==> src/rtl/data_path_muxs_pkg.sv <==
// Package: data_path_muxs_pkg
// Shared datapath mux select and hazard FSM types.
//   pcsrc_t    - PC source select driven by the hazard unit
//   hz_state_t - hazard FSM state
//   cnt_width  - width of a pending-result counter holding max(a, b)
package data_path_muxs_pkg;

   typedef enum logic [1:0] {
      NXT = 2'd0,
      BR  = 2'd1,
      JMP = 2'd2,
      JR  = 2'd3
   } pcsrc_t;

   typedef enum logic [1:0] {
      RUN    = 2'd0,
      SQUASH = 2'd1,
      HALTED = 2'd2
   } hz_state_t;

   function automatic int unsigned cnt_width(input int unsigned a, input int unsigned b);
      int unsigned m;
      m = (a > b) ? a : b;
      return (m < 1) ? 1 : $clog2(m + 1);
   endfunction

endpackage

==> src/rtl/hazard_scoreboard_reg_scoreboard.sv <==
// Module: reg_scoreboard
// Per-register pending-result counters. A counter is loaded on set and
// counts down by one on every dec_en cycle until it reaches zero.
// Register 0 never holds a pending result.
// Ports:
//   clk, n_rst       - clock, asynchronous active-low reset
//   set_en/idx/val   - load counter set_idx with set_val (wins over decrement)
//   dec_en           - decrement every nonzero counter
//   rs_idx, rt_idx   - lookup indices
//   rs_busy, rt_busy - looked-up counter is nonzero
module reg_scoreboard #(
   parameter  int unsigned NREGS = 32,
   parameter  int unsigned CW    = 1,
   localparam int unsigned RW    = $clog2(NREGS)
) (
   input  logic          clk,
   input  logic          n_rst,
   input  logic          set_en,
   input  logic [RW-1:0] set_idx,
   input  logic [CW-1:0] set_val,
   input  logic          dec_en,
   input  logic [RW-1:0] rs_idx,
   input  logic [RW-1:0] rt_idx,
   output logic          rs_busy,
   output logic          rt_busy
);

   logic [CW-1:0] cnt [NREGS];

   always_ff @(posedge clk or negedge n_rst) begin
      if (!n_rst) begin
         for (int unsigned r = 0; r < NREGS; r++) cnt[r] <= '0;
      end else begin
         for (int unsigned r = 0; r < NREGS; r++) begin
            if (r == 0)
               cnt[r] <= '0;
            else if (set_en && set_idx == RW'(r))
               cnt[r] <= set_val;
            else if (dec_en && cnt[r] != '0)
               cnt[r] <= cnt[r] - CW'(1);
         end
      end
   end

   assign rs_busy = (cnt[rs_idx] != '0);
   assign rt_busy = (cnt[rt_idx] != '0);

endmodule

==> src/rtl/hazard_scoreboard.sv <==
// Module: hazard_scoreboard
// Pipeline hazard unit: tracks pending register results, stalls on RAW
// hazards, squashes wrong-path fetches after taken branches/jumps and
// freezes fetch on HALT.
// Ports:
//   CLK, nRST                - clock, asynchronous active-low reset
//   ihit, dhit               - fetch / data access complete
//   id_*                     - decoded instruction in IF/ID
//   ex_br_taken, ex_halt     - EX/MEM branch resolution and halt
//   enable_*, flush_*        - per-stage enables and bubble inserts
//   PCSrc                    - PC select
//   stall_cnt                - saturating RAW stall cycle count
module hazard_scoreboard
   import data_path_muxs_pkg::*;
#(
   parameter  int unsigned NREGS     = 32,
   parameter  int unsigned LOAD_LAT  = 1,
   parameter  int unsigned FWD_EN    = 1,
   parameter  int unsigned ALU_LAT   = 2,
   parameter  int unsigned BR_SHADOW = 1,
   localparam int unsigned RW        = $clog2(NREGS),
   localparam int unsigned CW        = cnt_width(LOAD_LAT, ALU_LAT)
) (
   input  logic          CLK,
   input  logic          nRST,
   input  logic          ihit,
   input  logic          dhit,
   input  logic          id_valid,
   input  logic [RW-1:0] id_rs,
   input  logic [RW-1:0] id_rt,
   input  logic          id_rs_used,
   input  logic          id_rt_used,
   input  logic [RW-1:0] id_rd,
   input  logic          id_wen,
   input  logic          id_is_load,
   input  logic          id_jump,
   input  logic          id_jr,
   input  logic          ex_br_taken,
   input  logic          ex_halt,
   output logic          enable_pc,
   output logic          enable_IF_ID,
   output logic          enable_ID_EX,
   output logic          enable_EX_MEM,
   output logic          enable_MEM_WB,
   output logic          flush_IF_ID,
   output logic          flush_ID_EX,
   output logic          flush_EX_MEM,
   output logic          flush_MEM_WB,
   output pcsrc_t        PCSrc,
   output logic [15:0]   stall_cnt
);

   hz_state_t     state_q, state_d;
   logic [2:0]    shadow_q, shadow_d;
   logic          rs_busy, rt_busy;
   logic          raw_stall, in_run, issue, stall_evt;
   logic [CW-1:0] set_val;

   assign in_run    = (state_q == RUN);
   assign raw_stall = id_valid & ((id_rs_used & rs_busy) | (id_rt_used & rt_busy));
   assign issue     = ihit & id_valid & ~raw_stall & in_run & ~ex_br_taken;
   assign stall_evt = ihit & raw_stall & in_run & ~ex_br_taken & ~ex_halt;

   // With forwarding, a non-load write is consumable next cycle, so the
   // counter is cleared rather than left to run down from an older load.
   assign set_val = id_is_load     ? CW'(LOAD_LAT) :
                    (FWD_EN == 0)  ? CW'(ALU_LAT)  : '0;

   reg_scoreboard #(
      .NREGS (NREGS),
      .CW    (CW)
   ) u_reg_scoreboard (
      .clk     (CLK),
      .n_rst   (nRST),
      .set_en  (issue & id_wen & (id_rd != '0)),
      .set_idx (id_rd),
      .set_val (set_val),
      .dec_en  (ihit),
      .rs_idx  (id_rs),
      .rt_idx  (id_rt),
      .rs_busy (rs_busy),
      .rt_busy (rt_busy)
   );

   always_comb begin
      enable_pc     = 1'b1;
      enable_IF_ID  = ihit;
      enable_ID_EX  = ihit;
      enable_EX_MEM = ihit | dhit;
      enable_MEM_WB = ihit | dhit;
      flush_IF_ID   = 1'b0;
      flush_ID_EX   = 1'b0;
      flush_EX_MEM  = dhit;
      flush_MEM_WB  = 1'b0;
      PCSrc         = NXT;
      state_d       = state_q;
      shadow_d      = shadow_q;

      if (ex_halt || state_q == HALTED) begin
         enable_pc   = 1'b0;
         flush_IF_ID = 1'b1;
         flush_ID_EX = 1'b1;
         state_d     = HALTED;
      end else if (ex_br_taken) begin
         PCSrc        = BR;
         flush_IF_ID  = 1'b1;
         flush_ID_EX  = 1'b1;
         flush_EX_MEM = 1'b1;
         if (BR_SHADOW > 1) begin
            state_d  = SQUASH;
            shadow_d = 3'(BR_SHADOW - 1);
         end else begin
            state_d  = RUN;
         end
      end else if (state_q == SQUASH) begin
         flush_IF_ID = 1'b1;
         if (ihit) begin
            shadow_d = shadow_q - 3'd1;
            if (shadow_q == 3'd1) state_d = RUN;
         end
      end else if (raw_stall) begin
         enable_pc    = 1'b0;
         enable_IF_ID = 1'b0;
         flush_ID_EX  = 1'b1;
      end else if (id_jump) begin
         PCSrc       = id_jr ? JR : JMP;
         flush_IF_ID = 1'b1;
      end
   end

   always_ff @(posedge CLK or negedge nRST) begin
      if (!nRST) begin
         state_q   <= RUN;
         shadow_q  <= '0;
         stall_cnt <= '0;
      end else begin
         state_q  <= state_d;
         shadow_q <= shadow_d;
         if (stall_evt && stall_cnt != 16'hFFFF) stall_cnt <= stall_cnt + 16'd1;
      end
   end

endmodule

==> config.mk <==
export PLATFORM = asap7
export DESIGN_NAME = hazard_scoreboard
export DESIGN_NICKNAME = d
export VERILOG_FILES = /design/src/rtl/data_path_muxs_pkg.sv /design/src/rtl/hazard_scoreboard_reg_scoreboard.sv /design/src/rtl/hazard_scoreboard.sv
export SDC_FILE = /design/constraint.sdc
export NUM_CORES = 1
export LEC_CHECK = 0
export BUFFER_PORTS_ARGS = -buffer_cell BUFx4_ASAP7_75t_R
export CORE_ASPECT_RATIO = 1.5
export CORE_MARGIN = 0.5
export CORE_UTILIZATION = 40
export CORNER = BC
export CTS_CLUSTER_SIZE = 25
export DETAILED_ROUTE_END_ITERATION = 7
export HOLD_SLACK_MARGIN = 6.0
export PLACE_DENSITY = 0.64
export SYNTH_ARGS = -nofsm -noshare
export SYNTH_HDL_FRONTEND = slang
export SYNTH_SLANG_ARGS = --single-unit
==> constraint.sdc <==
# times in ps, capacitances in fF
create_clock -name CLK -period 330 [get_ports CLK]
set_clock_uncertainty 20 [all_clocks]
set_input_delay 66 -clock CLK [delete_from_list [all_inputs] [get_ports CLK]]
set_output_delay 66 -clock CLK [all_outputs]
set_load 2 [all_outputs]
==> results of run 1 <==
-- cells in the final DEF, fill, tap and decap left out, types with 23 or more instances in the layout --
cell / instances
BUFx4: 56
OR4x1: 24
AOI211x1: 29
NAND2x1: 24
TIEHIx1: 79
INVx1: 84
AND3x1: 52
DFFASRHQNx1: 79
NOR2x1: 24
AND4x1: 31
OR3x1: 23
OA21x2: 26
BUFx3: 82
-- state kept, by name (all words and copies together) (netlist names) --
signal                count
stall_cnt                16
u_reg_scoreboard.cnt     62
state_q                   1
-- cell families (layout without fill, tap and decap cells) --
family | after synthesis | in the layout | synth area share
flops | 79 | 79 | 0.3733
buf+inv | 132 | 243 | 0.09742
simple gates | 229 | 229 | 0.2721
compound gates | 135 | 135 | 0.2259
xor+xnor | 15 | 15 | 0.03017
other cells | 2 | 80 | 0.001091
-- power by group --
part,switching (mW),total [mW],internal [mW]
Combinational,0.0744,0.120,0.0456
Clock,0.125,0.277,0.152
Sequential,0.000000000000269,0.216,0.216
Total,0.200,0.613,0.413
-- metrics by stage --
stage          hold slack [ps]  TNS (ps)    util  std cells  power, mW
3_5_place_dp             17.66    -416.0  0.4851        887     0.3398
6_report                 2.015    -207.8  0.4988        909     0.6131
2_1_floorplan            16.13    -20.67       -        670     0.3069
4_1_cts                  17.79    -220.8  0.4971        905     0.6121
3_3_place_gp             17.23    -338.9  0.4851        887     0.3387
5_1_grt                  14.01    -252.0  0.4988        909     0.6291
-- worst max-delay path, stage by stage --
cell and delay (ps):
BUFx4 23, INVx4 9, BUFx6f 15, AOI211x1 13, OR4x1 28, AO32x1 24
OR2x6 19, AO32x1 28, BUFx6f 19, OR2x2 18, BUFx6f 13
-- final cells by class --
| type | instances | area (sq um) |
|---|---|---|
| repair buffers | 142 | 13.72 |
| tie cells | 80 | 3.499 |
| inverters | 86 | 3.820 |
| flip-flops and latches | 79 | 29.95 |
| clock inverters | 1 | 0.07290 |
| clock buffers | 14 | 1.925 |
| fillers | 1038 | 99.61 |
| multi-input cells | 379 | 42.43 |
| well taps | 128 | 3.732 |
-- layer usage --
layer	vias to the layer above	part of all wire
M7	-	0
M6	0	0
M5	0	0.016
M4	25	0.073
M3	351	0.56
M2	3583	0.35
M1	2393	-
-- worst paths after layout --
kind | startpoint | slack (ps) | cells after the start | to
worst max-delay path | id_rt[1] | -39 | 11 | flush_ID_EX
worst min-delay path | nRST | 2 | 1 | u_reg_scoreboard.cnt[51]
worst max register to register | u_reg_scoreboard.cnt[17] | 16 | 11 | stall_cnt[4]
worst min register to register | u_reg_scoreboard.cnt[31] | 18 | 1 | u_reg_scoreboard.cnt[31]
max in group asynchronous | nRST | 208 | 1 | u_reg_scoreboard.cnt[15]
min in group CLK | u_reg_scoreboard.cnt[31] | 18 | 1 | u_reg_scoreboard.cnt[31]
-- what timing repair did --
action | CTS | global route
gates resized for setup | 7 | 0
pin swaps | 12 | 3
hold buffers | 0 | 0
setup endpoints to repair | 6 | 6
gates cloned | 0 | 0
setup buffers | 3 | 4
==> impl_metrics.tcl, run 1 <==
set metrics [dict create \
    synth_most_common_cell "INVx1" \
    critPathCaptureType "primary output" \
    antenna_cells 0 \
    required_ps 244 \
    arrival_ps 283 \
    yosys.area.top_type "DFFASRHQNx1" \
    async_reset_ff_frac 1.000 \
    post-route-drc-count 0 \
    m2_length_um 676 \
    route.final.wire_length_mm 1.939 \
    row_count 64 \
    yosys-top-cells-area "DFFASRHQNx1, AOI211x1, AND3x1, INVx1, AND4x1" \
    synth_area_sq_um 80.22 \
    leakagePower_nw 60.01 \
    syn_to_final_growth_pct 23.59 \
    fmax_mhz 2712 \
    yosysSeqAreaShare 0.3733 \
    synth_cell_types 43 \
    coreArea_sq_um 198.8 \
    use_m3 0.2356 \
    dr.pass1.iters 4 \
    clk_pin_slew_ps 19 \
    io_buffers 53 \
    hold_viol 0 \
    gr-usage-m4 0.02121 \
    clock-sinks 79 \
    cts_tree "done" \
    grt_pass1_vias 6081 \
    initial_core_util 0.4036 \
    finalMaxSlewViolations 0 \
    syn_avg_cell_area_sq_um 0.1355 \
    m3_length_mm 1.088 \
    clockRootBuffer "BUFx4" \
    status "finished, violations left" \
    failed_checks "setup timing" \
    min_period_ps 368.8 \
    wire_per_inst_um 2.133 \
    ys_ff_latch 79 \
    fin_crit_sh 1.117 \
    use_m2 0.2202 \
    ant_nets 0 \
    insertion_delay_ps 48 \
    htree_levels 3 \
    cts_buffers 9 \
    dp_hpwl_mm 1.465 \
    grt_max_degree 80 \
    cts.path.max_buffers 2 \
    fin_area_sq_um 99.14 \
    cap_violations 0 \
    nNetsFinal 805 \
    maxSlewHeadroom 0.2552 \
    wl_m4_um 141 \
    worst_slack_ps -38.77 \
    grt_overflow 0 \
    dieArea_sq_um 230.4 \
    synth_ff_type "DFFASRHQNx1" \
    rsz0062_at_grt "yes" \
    peakVddDrop_uv 1929 \
    vias 6352 \
    hold_class "in2async" \
    dieHeight_um 18.34 \
    pre_cts_slack_ps -42.11 \
    cp_max_fo 12 \
    setup_viol 6 \
    drive_gt1_frac 0.3444 \
    grt-busiest-layer "M3" \
    place_congestion 0.5624 \
    synth_warnings 1 \
    yosysTopAreaCellShare 0.3733 \
    tightest_slew_ps 238.3 \
    synthTopCellsByCount "INVx1, DFFASRHQNx1, AND3x1" \
    place_area_sq_um 96.42 \
    worstSetupPathType "in2out" \
    drt_iter0_markers 130 \
    powerDensity_mw_per_mm2 6184 \
    vias_per_cell 6.988 \
    num_io_pins 55 \
    grtUsageTotal 0.1038 \
    grt_pass1_wl_mm 3.055 \
    die_x_um 12.56 \
    crit_path_start_kind "primary input" \
    syn_inst 592 \
]
(Power assumes the default switching activity.)
==> run 2, diff against run 1 <==
--- a/config.mk
+++ b/config.mk
@@ -14,6 +14,7 @@
 export DETAILED_ROUTE_END_ITERATION = 7
 export HOLD_SLACK_MARGIN = 6.0
 export PLACE_DENSITY = 0.64
+export SETUP_SLACK_MARGIN = 20.0
 export SYNTH_ARGS = -nofsm -noshare
 export SYNTH_HDL_FRONTEND = slang
 export SYNTH_SLANG_ARGS = --single-unit
==> run 2 against run 1 <==
The run still ends with setup timing unresolved. Worst hold slack improved by 11 ps. Combinational power barely moved. Total power shrank 10%. Sequential power barely moved. First-iteration DRC count is 30% higher. Die area stayed put. Clock power fell by 21%. Maximum frequency rose by 0.13%. Largest cell class unchanged. Largest power group unchanged.
==> impl_metrics.tcl, run 2 (synthesis gave the netlist of run 1 again) <==
set metrics [dict create \
    fin_area_sq_um 98.07 \
    r2r_slack_ps 27 \
    cp_top_family "simple AND/OR/NAND/NOR gates" \
    grt_max_degree 80 \
    rsz0062_at_grt "yes" \
    insertion_delay_ps 49 \
    route.final.wire_length_mm 1.924 \
    powerDensity_mw_per_mm2 5627 \
    register_area_sq_um 29.95 \
    htree_levels 3 \
    dr.pass1.iters 4 \
    arrival_ps 282 \
    multiInputGateArea_sq_um 42.79 \
    die_x_um 12.56 \
    dp_hpwl_mm 1.436 \
    fillers 1056 \
    clock-sinks 79 \
    worstPathCellList "AND3x1, AOI211x1, OR4x1, AO32x1, OR2x6, AO32x1, BUFx6f, OR2x2, BUFx6f" \
    place_area_sq_um 95.57 \
    peakVddDrop_uv 2076 \
    initial_core_util 0.4036 \
    dieArea_sq_um 230.4 \
    drive_gt1_frac 0.3398 \
    largest_register_ffs 62 \
    worstSetupPathType "reg2out" \
    largest_register "u_reg_scoreboard.cnt" \
    worst-path-buf-inv 2 \
    tightest_slew_ps 186.5 \
    dieHeight_um 18.34 \
    syn_to_final_growth_pct 22.25 \
    worst_slack_ps -38.30 \
    r2r_cells 10 \
    nNetsFinal 795 \
    failed_checks "setup timing" \
    required_ps 244 \
    wire_per_inst_um 2.140 \
    grt_pass1_vias 5994 \
    cp_max_fo 7 \
    utilization 0.4934 \
    crit_end "flush_ID_EX" \
    clockRootBuffer "BUFx4" \
    place_congestion 0.5582 \
    ctsHoldBuffers 0 \
    maxSlewHeadroom 0.4173 \
    post-route-drc-count 0 \
    io_buffers 53 \
    grt_pass1_wl_mm 3.038 \
    cts_buffers 9 \
    r2r-end "u_reg_scoreboard.cnt[34]" \
    drt_iter0_markers 169 \
    r2r-start "u_reg_scoreboard.cnt[24]" \
    setup_viol 6 \
    leakagePower_nw 58.74 \
    num_io_pins 55 \
    setup.worst_path.start "u_reg_scoreboard.cnt[3]" \
    final_common_cell "INVx1" \
    fmax_mhz 2715 \
    clk_pin_slew_ps 20 \
    antenna_cells 0 \
    cts_tree "done" \
    power.total_uw 551.8 \
    coreArea_sq_um 198.8 \
    cp_slowest_stage_delay_ps 52 \
    row_count 64 \
    vias 6364 \
    vias_per_cell 7.079 \
    hold_class "in2async" \
    crit_path_start_kind "register" \
    grtUsageTotal 0.1027 \
    grt_overflow 0 \
    cp_num_cells 9 \
    ant_nets 0 \
    most-common-layout-cells "INVx1, DFFASRHQNx1, TIEHIx1, BUFx3, BUFx4" \
    status "finished, violations left" \
    cts.path.max_buffers 2 \
    finalMaxSlewViolations 0 \
    critPathCaptureType "primary output" \
    slowest_stage "DFFASRHQNx1" \
    cap_violations 0 \
    hold_viol 0 \
    min_period_ps 368.3 \
    fin_crit_sh 1.116 \
    biggestRegsByFlops "u_reg_scoreboard.cnt: 62 flops, stall_cnt: 16 flops, state_q: 1 flops" \
]
run 2: cell types whose count changed in the layout (fill, tap and decap cells not counted), moves of 2 or more:
cell / previous run / this run
INVx3: 1 / 4
AND5x1: 4 / 2
BUFx3: 82 / 73
AND5x2: 0 / 2
BUFx12: 4 / 0
run 2: stage by stage:
step / std cells / hold WS, ps / setup slack [ps] / TNS, ps
after floorplan: 670 / 16.13 / -17.62 / -20.21
after global placement: 874 / 17.20 / -41.30 / -365.1
after detailed placement: 874 / 18.36 / -44.92 / -439.6
after CTS: 896 / 18.27 / -40.26 / -215.6
after global routing: 899 / 8.653 / -46.51 / -254.6
final: 899 / 12.69 / -38.30 / -204.7
run 2: power by group:
part | total (mW) | switching [mW] | leakage (nW) | internal, mW
clock network | 0.218 | 0.131 | 1.11 | 0.0875
logic | 0.118 | 0.0741 | 49.3 | 0.0437
registers | 0.216 | 0.000000000000267 | 8.33 | 0.216
total | 0.552 | 0.205 | 58.7 | 0.347
run 2: area by class of cell:
| type | count | area share |
|---|---|---|
| Sequential cell | 79 | 0.3054 |
| Tie cell | 80 | 0.03568 |
| Clock inverter | 5 | 0.004014 |
| Multi-Input combinational cell | 379 | 0.4364 |
| Timing Repair Buffer | 132 | 0.1304 |
| Inverter | 86 | 0.03895 |
| Clock buffer | 10 | 0.01115 |
| Tap cell | 128 | 0.03806 |
run 2: repair_timing:
action / in CTS / in global routing
gates cloned: 0 / 0
setup buffers: 7 / 3
gates resized for setup: 8 / 0
pin swaps: 11 / 6
setup endpoints to repair: 7 / 6
run 2: worst min path at each step:
| stage | end | start | slack (ps) |
|---|---|---|---|
| after floorplan | u_reg_scoreboard.cnt[23] | u_reg_scoreboard.cnt[23] | 16 |
| after global placement | u_reg_scoreboard.cnt[31] | u_reg_scoreboard.cnt[31] | 17 |
| after detailed placement | u_reg_scoreboard.cnt[31] | u_reg_scoreboard.cnt[31] | 18 |
| after CTS | u_reg_scoreboard.cnt[31] | u_reg_scoreboard.cnt[31] | 18 |
| after global routing | u_reg_scoreboard.cnt[7] | nRST | 9 |
| final | u_reg_scoreboard.cnt[54] | nRST | 13 |
run 2: layer usage:
layer  global-route usage  wire length [um]  vias to the layer above
M7                      0                 0                        -
M6                      0                 0                        0
M5                0.02219                28                        0
M4                0.02155               136                       28
M3                 0.2328              1080                      337
M2                 0.2174               678                     3626
M1                      -                 -                     2373
==> run 3, diff against run 2 <==
--- a/config.mk
+++ b/config.mk
@@ -10,8 +10,10 @@
 export CORE_MARGIN = 0.5
 export CORE_UTILIZATION = 40
 export CORNER = BC
+export CTS_BUF_LIST = BUFx16f_ASAP7_75t_R
 export CTS_CLUSTER_SIZE = 25
 export DETAILED_ROUTE_END_ITERATION = 7
+export GPL_ROUTABILITY_DRIVEN = 0
 export HOLD_SLACK_MARGIN = 6.0
 export PLACE_DENSITY = 0.64
 export SETUP_SLACK_MARGIN = 20.0
==> run 3 against run 2 <==
The flow still finishes with violations (setup timing). Wire length about the same. Final cell count down 0.44%. Critical path depth up 2. Sequential share of layout area down 0.54 points. Combinational power about the same. Clock power up 92%. Count of clock-buffer cells in the layout down 1. Sequential power about the same. Final area up 1.8%. Global-route usage unchanged. Worst hold slack better by 5.0 ps. Register-to-register slack about the same.
==> impl_metrics.tcl, run 3 (synthesis gave the netlist of run 1 again) <==
set metrics [dict create \
    arrival_ps 272 \
    dp_hpwl_mm 1.436 \
    insertion_delay_ps 39 \
    grt_max_degree 80 \
    num_io_pins 55 \
    cts_buffers 9 \
    dr.pass1.iters 4 \
    pre_cts_slack_ps -44.92 \
    r2r-end "u_reg_scoreboard.cnt[58]" \
    dieArea_sq_um 230.4 \
    cts_tree "done" \
    hold_class "reg2reg" \
    required_ps 244 \
    r2r_slack_ps 27 \
    critPathCaptureType "primary output" \
    cts.path.max_buffers 2 \
    hold-path-endpoint "u_reg_scoreboard.cnt[23]" \
    tightest_slew_ps 190.2 \
    drt_iter0_markers 128 \
    fin_crit_sh 1.084 \
    fmax_mhz 2795 \
    worstSetupPathType "in2out" \
    grt_overflow 0 \
    r2r_cells 10 \
    antenna_cells 0 \
    powerDensity_mw_per_mm2 7559 \
    failed_checks "setup timing" \
    clk_pin_slew_ps 8 \
    htree_levels 3 \
    biggestRegsByFlops "u_reg_scoreboard.cnt: 62 flops, stall_cnt: 16 flops, state_q: 1 flops" \
    peakVddDrop_uv 3539 \
    cp_slowest_stage_delay_ps 30 \
    syn_to_final_growth_pct 24.46 \
    most-common-layout-cells "INVx1, DFFASRHQNx1, TIEHIx1, BUFx3, AND3x1" \
    coreArea_sq_um 198.8 \
    ant_nets 0 \
    grt_pass1_vias 6013 \
    cap_violations 0 \
    maxSlewHeadroom 0.4055 \
    dieHeight_um 18.34 \
    holdCritStartpoint "u_reg_scoreboard.cnt[23]" \
    min_period_ps 357.8 \
    register_area_sq_um 29.95 \
    post-route-drc-count 0 \
    nNetsFinal 791 \
    multiInputGateArea_sq_um 42.85 \
    largest_register_ffs 62 \
    worst_slack_ps -27.80 \
    cp_max_fo 12 \
    wire_per_inst_um 2.149 \
    vias 6357 \
    min_path_cells 1 \
    vias_per_cell 7.103 \
    clock-sinks 79 \
    slowest_stage "AO32x1" \
    utilization 0.5023 \
    power.total_uw 754.7 \
    row_count 64 \
    leakagePower_nw 60.59 \
    grt_pass1_wl_mm 3.030 \
    io_buffers 53 \
    fin_hold_ws_ps 17.67 \
    largest_register "u_reg_scoreboard.cnt" \
    hold_viol 0 \
    die_x_um 12.56 \
    final_common_cell "INVx1" \
    setup_viol 6 \
    drive_gt1_frac 0.3390 \
    initial_core_util 0.4036 \
    grtUsageTotal 0.1027 \
    crit_path_start_kind "primary input" \
    worstPathCellList "BUFx4f, BUFx4f, AND3x1, AOI21x1, AO21x1, OA211x2, AO211x2, AO32x1, BUFx6f, OR2x2, BUFx6f" \
    finalMaxSlewViolations 0 \
    r2r-start "u_reg_scoreboard.cnt[29]" \
    clockRootBuffer "BUFx16f" \
    fin_area_sq_um 99.84 \
    route.final.wire_length_mm 1.923 \
    status "finished, violations left" \
    rsz0062_at_grt "yes" \
    place_area_sq_um 95.57 \
    ctsHoldBuffers 0 \
    fillers 1051 \
]
==> run 3: changes by cell type in the layout (fill, tap and decap cells not counted), sizes merged <==
cell	previous run	this run
BUF	142	137
INV	91	92
==> run 3: how the worst max path moves through the flow <==
stage | slack [ps] | cells after the start | startpoint | endpoint
global placement | -41 | 10 | id_rt[1] | flush_ID_EX
floorplan | -18 | 10 | id_rt[1] | PCSrc[0]
global route | -32 | 9 | u_reg_scoreboard.cnt[56] | flush_ID_EX
detailed placement | -45 | 10 | id_rt[1] | flush_ID_EX
CTS | -28 | 9 | u_reg_scoreboard.cnt[57] | flush_ID_EX
finish | -28 | 11 | id_rs[1] | flush_ID_EX
==> run 3: critical path: cells and delay by family <==
family                 cells  cell delay (ps)
and+or+nand+nor            2               38
AOI/OAI and AO/OA          5               94
buffers and inverters      4               66
==> run 3: final cells by class <==
| type | instances | share of cell area |
|---|---|---|
| Sequential cell | 79 | 0.2999 |
| Inverter | 86 | 0.03841 |
| Clock inverter | 6 | 0.004527 |
| Timing Repair Buffer | 128 | 0.1266 |
| Tie cell | 80 | 0.03505 |
| Clock buffer | 9 | 0.02891 |
| Multi-Input combinational cell | 379 | 0.4292 |
| Tap cell | 128 | 0.03738 |
==> run 3: metrics by stage <==
step,setup TNS (ps),instances
after global placement,-365.1,874
after floorplan,-20.21,670
after CTS,-139.6,894
after detailed placement,-439.6,874
after global routing,-169.1,895
final,-142.6,895
==> run 3: power by group <==
| part | internal (mW) | switching [mW] |
|---|---|---|
| clock | 0.256 | 0.161 |
| sequential | 0.218 | 0.000000000000274 |
| combinational | 0.0444 | 0.0743 |
==> run 3: routing by layer <==
metal,wire (um),share of wire,global-route usage,vias to the layer above
M5,28,0.015,0.02026,0
M3,1075,0.56,0.2332,375
M6,0,0,0,0
M1,-,-,-,2366
M4,156,0.081,0.02617,29
M2,662,0.34,0.2144,3587
M7,0,0,0,-
==> run 3: timing repair <==
item / 4_1_cts / 5_1_grt
resized for setup: 18 / 1
setup buffers: 5 / 1
endpoints found under the setup margin: 7 / 18
endpoints found under the hold margin: 0 / 0
pin swaps: 13 / 6
